<file path="config.mk">
export PLATFORM = asap7
export DESIGN_NAME = mem_access
export DESIGN_NICKNAME = d
export VERILOG_FILES = /design/src/rtl/mem_access.sv
export SDC_FILE = /design/constraint.sdc
export NUM_CORES = 1
export LEC_CHECK = 0
export BUFFER_PORTS_ARGS = -buffer_cell BUFx3_ASAP7_75t_R
export CAP_MARGIN = 10
export CELL_PAD_IN_SITES_DETAIL_PLACEMENT = 1
export CELL_PAD_IN_SITES_GLOBAL_PLACEMENT = 2
export CORE_AREA = 2 2 22 22.2
export CORNER = TC
export DETAILED_ROUTE_END_ITERATION = 8
export DIE_AREA = 0 0 24 24.2
export PLACE_DENSITY_LB_ADDON = 0.1
export SETUP_SLACK_MARGIN = 30.0
export SLEW_MARGIN = 20
export SYNTH_ARGS = -nofsm -noshare
export SYNTH_HDL_FRONTEND = slang
export SYNTH_SLANG_ARGS = --single-unit
export TNS_END_PERCENT = 20
</file>
<file path="constraint.sdc">
# times in ps, capacitances in fF
create_clock -name clk -period 740 [get_ports clk]
set_input_delay 111 -clock clk [delete_from_list [all_inputs] [get_ports clk]]
set_output_delay 111 -clock clk [all_outputs]
set_load 0.5 [all_outputs]
</file>
<file path="src/rtl/mem_access.sv">
// Memory-access pipeline stage. Drives the data bus, absorbs wait states and
// timeouts, flags misaligned accesses and registers the MEM/WB payload.
module mem_access #(
   parameter int unsigned BUS_TIMEOUT = 16
) (
   input  logic        clk,
   input  logic        rst,
   input  logic        keep,
   input  logic        nop,
   input  logic [31:0] ALU_co_pype,
   input  logic [31:0] read_data2_pype2,
   input  logic [31:0] PCp4_pype2,
   input  logic [4:0]  WReg_pype2,
   input  logic [2:0]  writeback_control_pype2,
   input  logic [2:0]  funct3_pype2,
   input  logic [1:0]  MemRW_pype2,
   input  logic [1:0]  dsize_pype2,
   output logic        dmem_req,
   output logic        dmem_we,
   output logic [31:0] dmem_addr,
   output logic [31:0] dmem_wdata,
   output logic [3:0]  dmem_wstrb,
   input  logic        dmem_ready,
   input  logic [31:0] dmem_rdata,
   output logic [31:0] ALU_co_pype3,
   output logic [31:0] load_data_pype3,
   output logic [31:0] PCp4_pype3,
   output logic [4:0]  WReg_pype3,
   output logic [2:0]  writeback_control_pype3,
   output logic        mem_stall,
   output logic        mem_misalign,
   output logic        mem_bus_error,
   output logic [31:0] mem_fault_addr
);
   localparam int unsigned CNT_W = $clog2(BUS_TIMEOUT) + 1;

   typedef enum logic [1:0] {S_IDLE, S_WAIT, S_HOLD} state_e;

   state_e           state_q, state_d;
   logic [CNT_W-1:0] cnt_q, cnt_d;
   logic [31:0]      rbuf_q, rbuf_d;
   logic             hold_err_q, hold_err_d;
   logic [31:0]      alu_q, alu_d, ld_q, ld_d, pc_q, pc_d, fault_q, fault_d;
   logic [4:0]       wreg_q, wreg_d;
   logic [2:0]       wbc_q, wbc_d;
   logic             mis_q, mis_d, bus_err_q, bus_err_d;

   logic        memop, misaligned, access, timeout, req, stall, bubble, mis_evt;
   logic [31:0] word;
   logic [7:0]  byte_sel;
   logic [15:0] half_sel;
   logic [31:0] ld_ext;

   // Request decode and timeout detection
   always_comb begin
      memop      = |MemRW_pype2;
      misaligned = ((dsize_pype2 == 2'b01) & ALU_co_pype[0]) |
                   ((dsize_pype2 == 2'b10) & (ALU_co_pype[1:0] != 2'b00));
      access     = memop & ~misaligned;
      timeout    = (state_q == S_WAIT) & ~dmem_ready &
                   (cnt_q >= CNT_W'(BUS_TIMEOUT - 1));
      mis_evt    = (state_q == S_IDLE) & memop & misaligned & ~keep;
   end

   // Bus FSM next state; HOLD parks a finished access while the hazard unit holds keep
   always_comb begin
      state_d    = state_q;
      cnt_d      = cnt_q;
      rbuf_d     = rbuf_q;
      hold_err_d = hold_err_q;
      req        = 1'b0;
      stall      = 1'b0;
      case (state_q)
         S_IDLE: begin
            if (access) begin
               req = 1'b1;
               if (dmem_ready) begin
                  rbuf_d = dmem_rdata;
                  if (keep) state_d = S_HOLD;
               end else begin
                  stall   = 1'b1;
                  state_d = S_WAIT;
                  cnt_d   = CNT_W'(1);
               end
            end
         end
         S_WAIT: begin
            if (dmem_ready) begin
               req     = 1'b1;
               rbuf_d  = dmem_rdata;
               cnt_d   = '0;
               state_d = keep ? S_HOLD : S_IDLE;
            end else if (timeout) begin
               cnt_d      = '0;
               hold_err_d = keep;
               state_d    = keep ? S_HOLD : S_IDLE;
            end else begin
               req   = 1'b1;
               stall = 1'b1;
               cnt_d = cnt_q + CNT_W'(1);
            end
         end
         S_HOLD: begin
            if (!keep) begin
               state_d    = S_IDLE;
               hold_err_d = 1'b0;
            end
         end
         default: state_d = S_IDLE;
      endcase
   end

   // Store lane replication and strobes
   always_comb begin
      dmem_addr = {ALU_co_pype[31:2], 2'b00};
      dmem_we   = MemRW_pype2[0];
      case (dsize_pype2)
         2'b00: begin
            dmem_wdata = {4{read_data2_pype2[7:0]}};
            dmem_wstrb = 4'b0001 << ALU_co_pype[1:0];
         end
         2'b01: begin
            dmem_wdata = {2{read_data2_pype2[15:0]}};
            dmem_wstrb = 4'b0011 << ALU_co_pype[1:0];
         end
         default: begin
            dmem_wdata = read_data2_pype2;
            dmem_wstrb = 4'b1111;
         end
      endcase
      dmem_req  = req & rst;
      mem_stall = stall & rst;
   end

   // Load lane select and extension; HOLD reads the buffered word
   always_comb begin
      word     = (state_q == S_HOLD) ? rbuf_q : dmem_rdata;
      byte_sel = word[{ALU_co_pype[1:0], 3'b000} +: 8];
      half_sel = ALU_co_pype[1] ? word[31:16] : word[15:0];
      case (funct3_pype2)
         3'b000:  ld_ext = {{24{byte_sel[7]}}, byte_sel};
         3'b001:  ld_ext = {{16{half_sel[15]}}, half_sel};
         3'b010:  ld_ext = word;
         3'b100:  ld_ext = {24'h0, byte_sel};
         3'b101:  ld_ext = {16'h0, half_sel};
         default: ld_ext = 32'h0;
      endcase
   end

   // MEM/WB payload: frozen on stall or keep, bubbled on nop or a faulted access
   always_comb begin
      alu_d  = alu_q;
      ld_d   = ld_q;
      pc_d   = pc_q;
      wreg_d = wreg_q;
      wbc_d  = wbc_q;
      bubble = nop | ((state_q == S_IDLE) & memop & misaligned) | timeout |
               ((state_q == S_HOLD) & hold_err_q);
      if (!stall && !keep) begin
         if (bubble) begin
            alu_d  = '0;
            ld_d   = '0;
            pc_d   = '0;
            wreg_d = '0;
            wbc_d  = '0;
         end else begin
            alu_d  = ALU_co_pype;
            ld_d   = MemRW_pype2[1] ? ld_ext : 32'h0;
            pc_d   = PCp4_pype2;
            wreg_d = WReg_pype2;
            wbc_d  = writeback_control_pype2;
         end
      end
      mis_d     = mis_evt;
      bus_err_d = timeout;
      fault_d   = (mis_evt | timeout) ? ALU_co_pype : fault_q;
   end

   always_ff @(posedge clk) begin
      if (!rst) begin
         state_q    <= S_IDLE;
         cnt_q      <= '0;
         rbuf_q     <= '0;
         hold_err_q <= 1'b0;
      end else begin
         state_q    <= state_d;
         cnt_q      <= cnt_d;
         rbuf_q     <= rbuf_d;
         hold_err_q <= hold_err_d;
      end
   end

   always_ff @(posedge clk) begin
      if (!rst) begin
         alu_q     <= '0;
         ld_q      <= '0;
         pc_q      <= '0;
         wreg_q    <= '0;
         wbc_q     <= '0;
         mis_q     <= 1'b0;
         bus_err_q <= 1'b0;
         fault_q   <= '0;
      end else begin
         alu_q     <= alu_d;
         ld_q      <= ld_d;
         pc_q      <= pc_d;
         wreg_q    <= wreg_d;
         wbc_q     <= wbc_d;
         mis_q     <= mis_d;
         bus_err_q <= bus_err_d;
         fault_q   <= fault_d;
      end
   end

   assign ALU_co_pype3            = alu_q;
   assign load_data_pype3         = ld_q;
   assign PCp4_pype3              = pc_q;
   assign WReg_pype3              = wreg_q;
   assign writeback_control_pype3 = wbc_q;
   assign mem_misalign            = mis_q;
   assign mem_bus_error           = bus_err_q;
   assign mem_fault_addr          = fault_q;
endmodule

</file>
==> results.md <==
Outcome:
- The run finished, with violations left.
- The checks that failed: max-slew violations.

Yosys:
- The fraction of the mapped netlist area in simple logic gates is 0.180.
- The fraction of registers with async set or reset after synthesis is 0.
- The share of synthesized area in the top cell type comes to 0.395.
- The post-synthesis compound-gate area fraction is 0.299.
- In this run the mean area of a mapped cell was 0.121 µm².
- By count the netlist is led by DFFHQNx1_ASAP7_75t_R, INVx1_ASAP7_75t_R, AND2x2_ASAP7_75t_R.
- The top cell type by total area after synthesis is DFFHQNx1_ASAP7_75t_R.
- Synthesis produced 1078 cells.
- The synthesized netlist contains 34 unique library cells.
- The library cell with the highest instance count after synthesis is DFFHQNx1_ASAP7_75t_R.
- For this run, the register share of the synthesized area comes to 0.395.
- By area the synthesized netlist is led by DFFHQNx1_ASAP7_75t_R, AND2x2_ASAP7_75t_R, AO22x1_ASAP7_75t_R, AO21x1_ASAP7_75t_R, BUFx2_ASAP7_75t_R.
- Of the total synthesized cell area, the portion taken by full adders, half adders and majority gates is 0.
- Counting flops and latches in the post-synthesis netlist gives 177.
- After synthesis, the largest family of logic cells by area is compound AO/OA/AOI/OAI gates.
- The most used flip-flop cell after synthesis is DFFHQNx1_ASAP7_75t_R.
- Of the total synthesized cell area, the portion taken by XOR and XNOR cells is 0.00123.
- The number of warning messages in the yosys log is 1.
- The cell area that synthesis handed to floorplanning was 131 µm².

Timing:
- For the final routed database, the setup TNS stands at 0 ps.
- At the pin with the least slew margin, the transition time is 403 ps.
- Setup repair after global routing left no endpoint under its margin.
- In the finished design, the share of the clock period the worst path needs comes to 0.714.
- The total setup violations reported at the end of the flow is 0.
- The max-slew violation count is 64.
- Based on the critical path, the design can be clocked at up to 1890 MHz.
- The worst clock skew on the final layout is 5.62 ps.
- The final critical path time including I/O delays and setup is 528 ps.
- The remaining max-slew budget at the tightest pin is -0.260.
- The count of endpoints failing hold in the final timing report is 0.
- Across all setup checks in the final design, the least slack found is 212 ps.

Worst setup path:
- Grouping stages by cell kind, the critical path spends the most delay in simple AND/OR/NAND/NOR gates.
- Together, buffers and inverters on the worst path number 1.
- The kind of critical path is register to register.
- The terminus of the critical flop-to-flop path is load_data_pype3[18].
- The worst setup path is launched from a register.
- The worst register-to-register path begins at state_q[0].
- The most repeated library cell on the critical path is NOR2x2_ASAP7_75t_R.
- The endpoint class of the critical path is a register.
- Measured in cells, the most critical reg-to-reg path has a length of 7.
- Data on the critical path arrives at its endpoint at 606 ps.
- Along the worst path, the maximum fanout reaches 23.
- The critical path depth is 7.
- Walking the worst path, the cells encountered are INVx1, AND4x2, NOR2x2, NAND2x2, OR4x1, NOR2x2, AO32x1.
- The setup slack of the worst register-to-register path is 212 ps.
- The worst path required time is 818 ps.
- The slowest stage of the critical path is the OR4x1_ASAP7_75t_R cell.
- On the worst path, the slowest cell contributes a delay of 112 ps.

GRT:
- The number of global-route vias before repair was 9695.
- The first-pass GRT wire length is 6130 µm.
- The overall routing resource usage is 0.0848.
- Summed over all layers, the global routing overflow is 0.
- The maximum number of pins on one net before global-route repair is 145.

Detailed routing:
- In the routed design, unresolved DRC markers number 0.
- The sum of routed wire length over all layers is 4170 µm.
- After detailed routing, the average wire length per cell comes to 2.78 µm.
- Across all layers, the routed design uses 10300 vias.
- Detailed routing placed a total of 1670 µm of wire on M3.
- The sum of routed wire segments on M2 is 1670 µm.
- The via density per instance is 6.90.
- The wire length on M4 is 512 µm.
- Once detail routing completed, the nets flagged for antenna violations numbered 0.
- The number of detailed-route iterations in the first pass is 4.
- For this block, the initial DRC count from the detailed router was 259.

Worst hold path:
- The class of the tightest hold or removal check is input port to register.
- The worst hold path terminates at state_q[1].
- The worst hold path was traced through 2 stages.
- The worst hold path begins at keep.

Clocking:
- The CTS tree is built.
- Once the clock tree was built, the resizer swapped 0 gates to a different size.
- After clock tree synthesis, the clock-pin slew on the worst setup and hold paths is 17 ps.
- In this run the post-CTS setup repair buffer count came out at 0.
- The clock root buffer is BUFx4_ASAP7_75t_R.
- Buffers inserted during clock tree synthesis total 17.
- The count of H-tree levels built during CTS is 4.
- The buffer levels on the longest clock path is 2.
- At the later pin of the worst-skew pair, clock insertion delay measures 87 ps.
- The clock drives 177 sinks.
- In this run, post-CTS hold repair placed 0 buffers.

Finish:
- Relative to the synthesized area, the layout overhead comes to 25.3%.
- The fraction of layout cells with a size suffix above 1 is 0.476.
- Once layout is complete, the cells apart from fillers number 1500.
- The final net count is 1487.
- The fill cell instance count of the final layout is 2556.
- The number of antenna diodes in the final layout is 0.
- With fillers left out, the area of the finished cells amounts to 164 µm².

Floorplanning:
- The floorplan has 74 rows.
- The floorplan step defined a die boundary enclosing 581 µm².
- The placeable core region is 398 µm².
- The width of the die is 24 µm.
- The die is 24.2 µm tall.
- The initial utilization of the core area, before any placement, comes to 0.328.
- 357 I/O pins were placed.

Flow run:
- The max-capacitance violation count is 0.

Placement:
- Summed over all nets, the half-perimeter wirelength after detailed placement is 3190 µm.
- In this run the tool buffered the top-level ports with 354 buffer cells.
- The pre-CTS setup slack is 174 ps.
- In this run the cell area measured after placement is 158 µm².
- Including well taps, the total number of placed cells is 1468.
- The congestion estimate from routability-driven global placement came to 0.561.

Pwr:
- Summed over all cells, the static leakage comes to 161 nW.
- IR analysis of the VDD net gives a maximum drop of 0.00135 V.
- The power per cell area is 4450 nW/µm².
- Power comes to 729 µW.
-- power breakdown --
group,leakage [nW],total (mW),internal [mW],switching [mW]
sequential,39.2,0.314,0.305,0.00821
combinational,113,0.146,0.0789,0.0670
clock,8.82,0.269,0.161,0.108
total,161,0.729,0.546,0.183
-- routing by layer --
| layer | vias to the layer above | GRT usage | share of wire |
|---|---|---|---|
| M7 | - | 0 | 0 |
| M6 | 0 | 0 | 0 |
| M5 | 4 | 0.0399 | 0.076 |
| M4 | 238 | 0.0553 | 0.12 |
| M3 | 585 | 0.145 | 0.40 |
| M2 | 5458 | 0.181 | 0.40 |
| M1 | 4059 | - | - |
-- area by class of cell --
type                            count  area [µm²]  share of cell area
Clock buffer                       29        5.76              0.0352
Inverter                          167        7.33              0.0448
Tap cell                          148        4.32              0.0264
Clock inverter                      3       0.248             0.00151
Sequential cell                   177        51.6               0.315
Timing Repair Buffer              360        31.7               0.193
Tie cell                            2      0.0875            0.000534
Multi-Input combinational cell    614        62.7               0.383
-- worst max path at each step --
stage / start / slack [ps] / endpoint
2_1_floorplan: ALU_co_pype[0] / 347 / dmem_req
3_3_place_gp: dsize_pype2[1] / 179 / load_data_pype3[20]
3_5_place_dp: dsize_pype2[1] / 174 / load_data_pype3[18]
4_1_cts: state_q[0] / 210 / load_data_pype3[21]
5_1_grt: state_q[0] / 184 / load_data_pype3[27]
6_report: state_q[0] / 212 / load_data_pype3[18]
-- kinds of logic (layout without fill, tap and decap cells) --
kind of cell,after synthesis,after routing
buf+inv,286,559
xor+xnor,1,1
other cells,1,2
compound gates,349,349
simple gates,264,264
flops,177,177
-- metrics by stage --
step | hold WS, ps | util
after detailed placement | 67.9 | 0.396
after global routing | 41.5 | 0.411
after floorplan | 64.6 | -
after global placement | 67.4 | 0.396
after CTS | 42.3 | 0.411
final | 47.3 | 0.411
-- flip-flops by register name, indices dropped and copies added, names as in the netlist, 2 cells and up --
register	count
ALU_co_pype3	32
PCp4_pype3	32
WReg_pype3	5
cnt_q	4
load_data_pype3	32
mem_fault_addr	32
rbuf_q	32
state_q	2
writeback_control_pype3	3
-- cells in the final DEF, fill, tap and decap left out, types with 3 or more instances in the layout --
master                synthesis  layout
BUFx3_ASAP7_75t_R             4     357
DFFHQNx1_ASAP7_75t_R        177     177
INVx1_ASAP7_75t_R           165     165
AND2x2_ASAP7_75t_R          123     123
AO21x1_ASAP7_75t_R          103     103
AO22x1_ASAP7_75t_R           73      73
NAND2x1_ASAP7_75t_R          68      68
OA211x2_ASAP7_75t_R          67      67
OA21x2_ASAP7_75t_R           31      31
NOR2x1_ASAP7_75t_R           28      28
AOI21x1_ASAP7_75t_R          27      27
BUFx10_ASAP7_75t_R            0      21
AO32x1_ASAP7_75t_R           19      19
AND3x1_ASAP7_75t_R           16      16
OR2x2_ASAP7_75t_R            13      13
OAI21x1_ASAP7_75t_R          10      10
AOI22x1_ASAP7_75t_R           8       8
OA22x2_ASAP7_75t_R            7       7
OR3x1_ASAP7_75t_R             5       5
OR4x1_ASAP7_75t_R             3       3
BUFx4f_ASAP7_75t_R            0       3
BUFx6f_ASAP7_75t_R            3       3
-- worst register-to-register path, delay by kind of cell, from the launching register on --
kind / cells / stage delay (ps)
AOI/OAI and AO/OA: 1 / 54
buffers and inverters: 1 / 55
DFF: 1 / 106
and+or+nand+nor: 5 / 305
No activity file was read; power rests on OpenSTA's default activity.
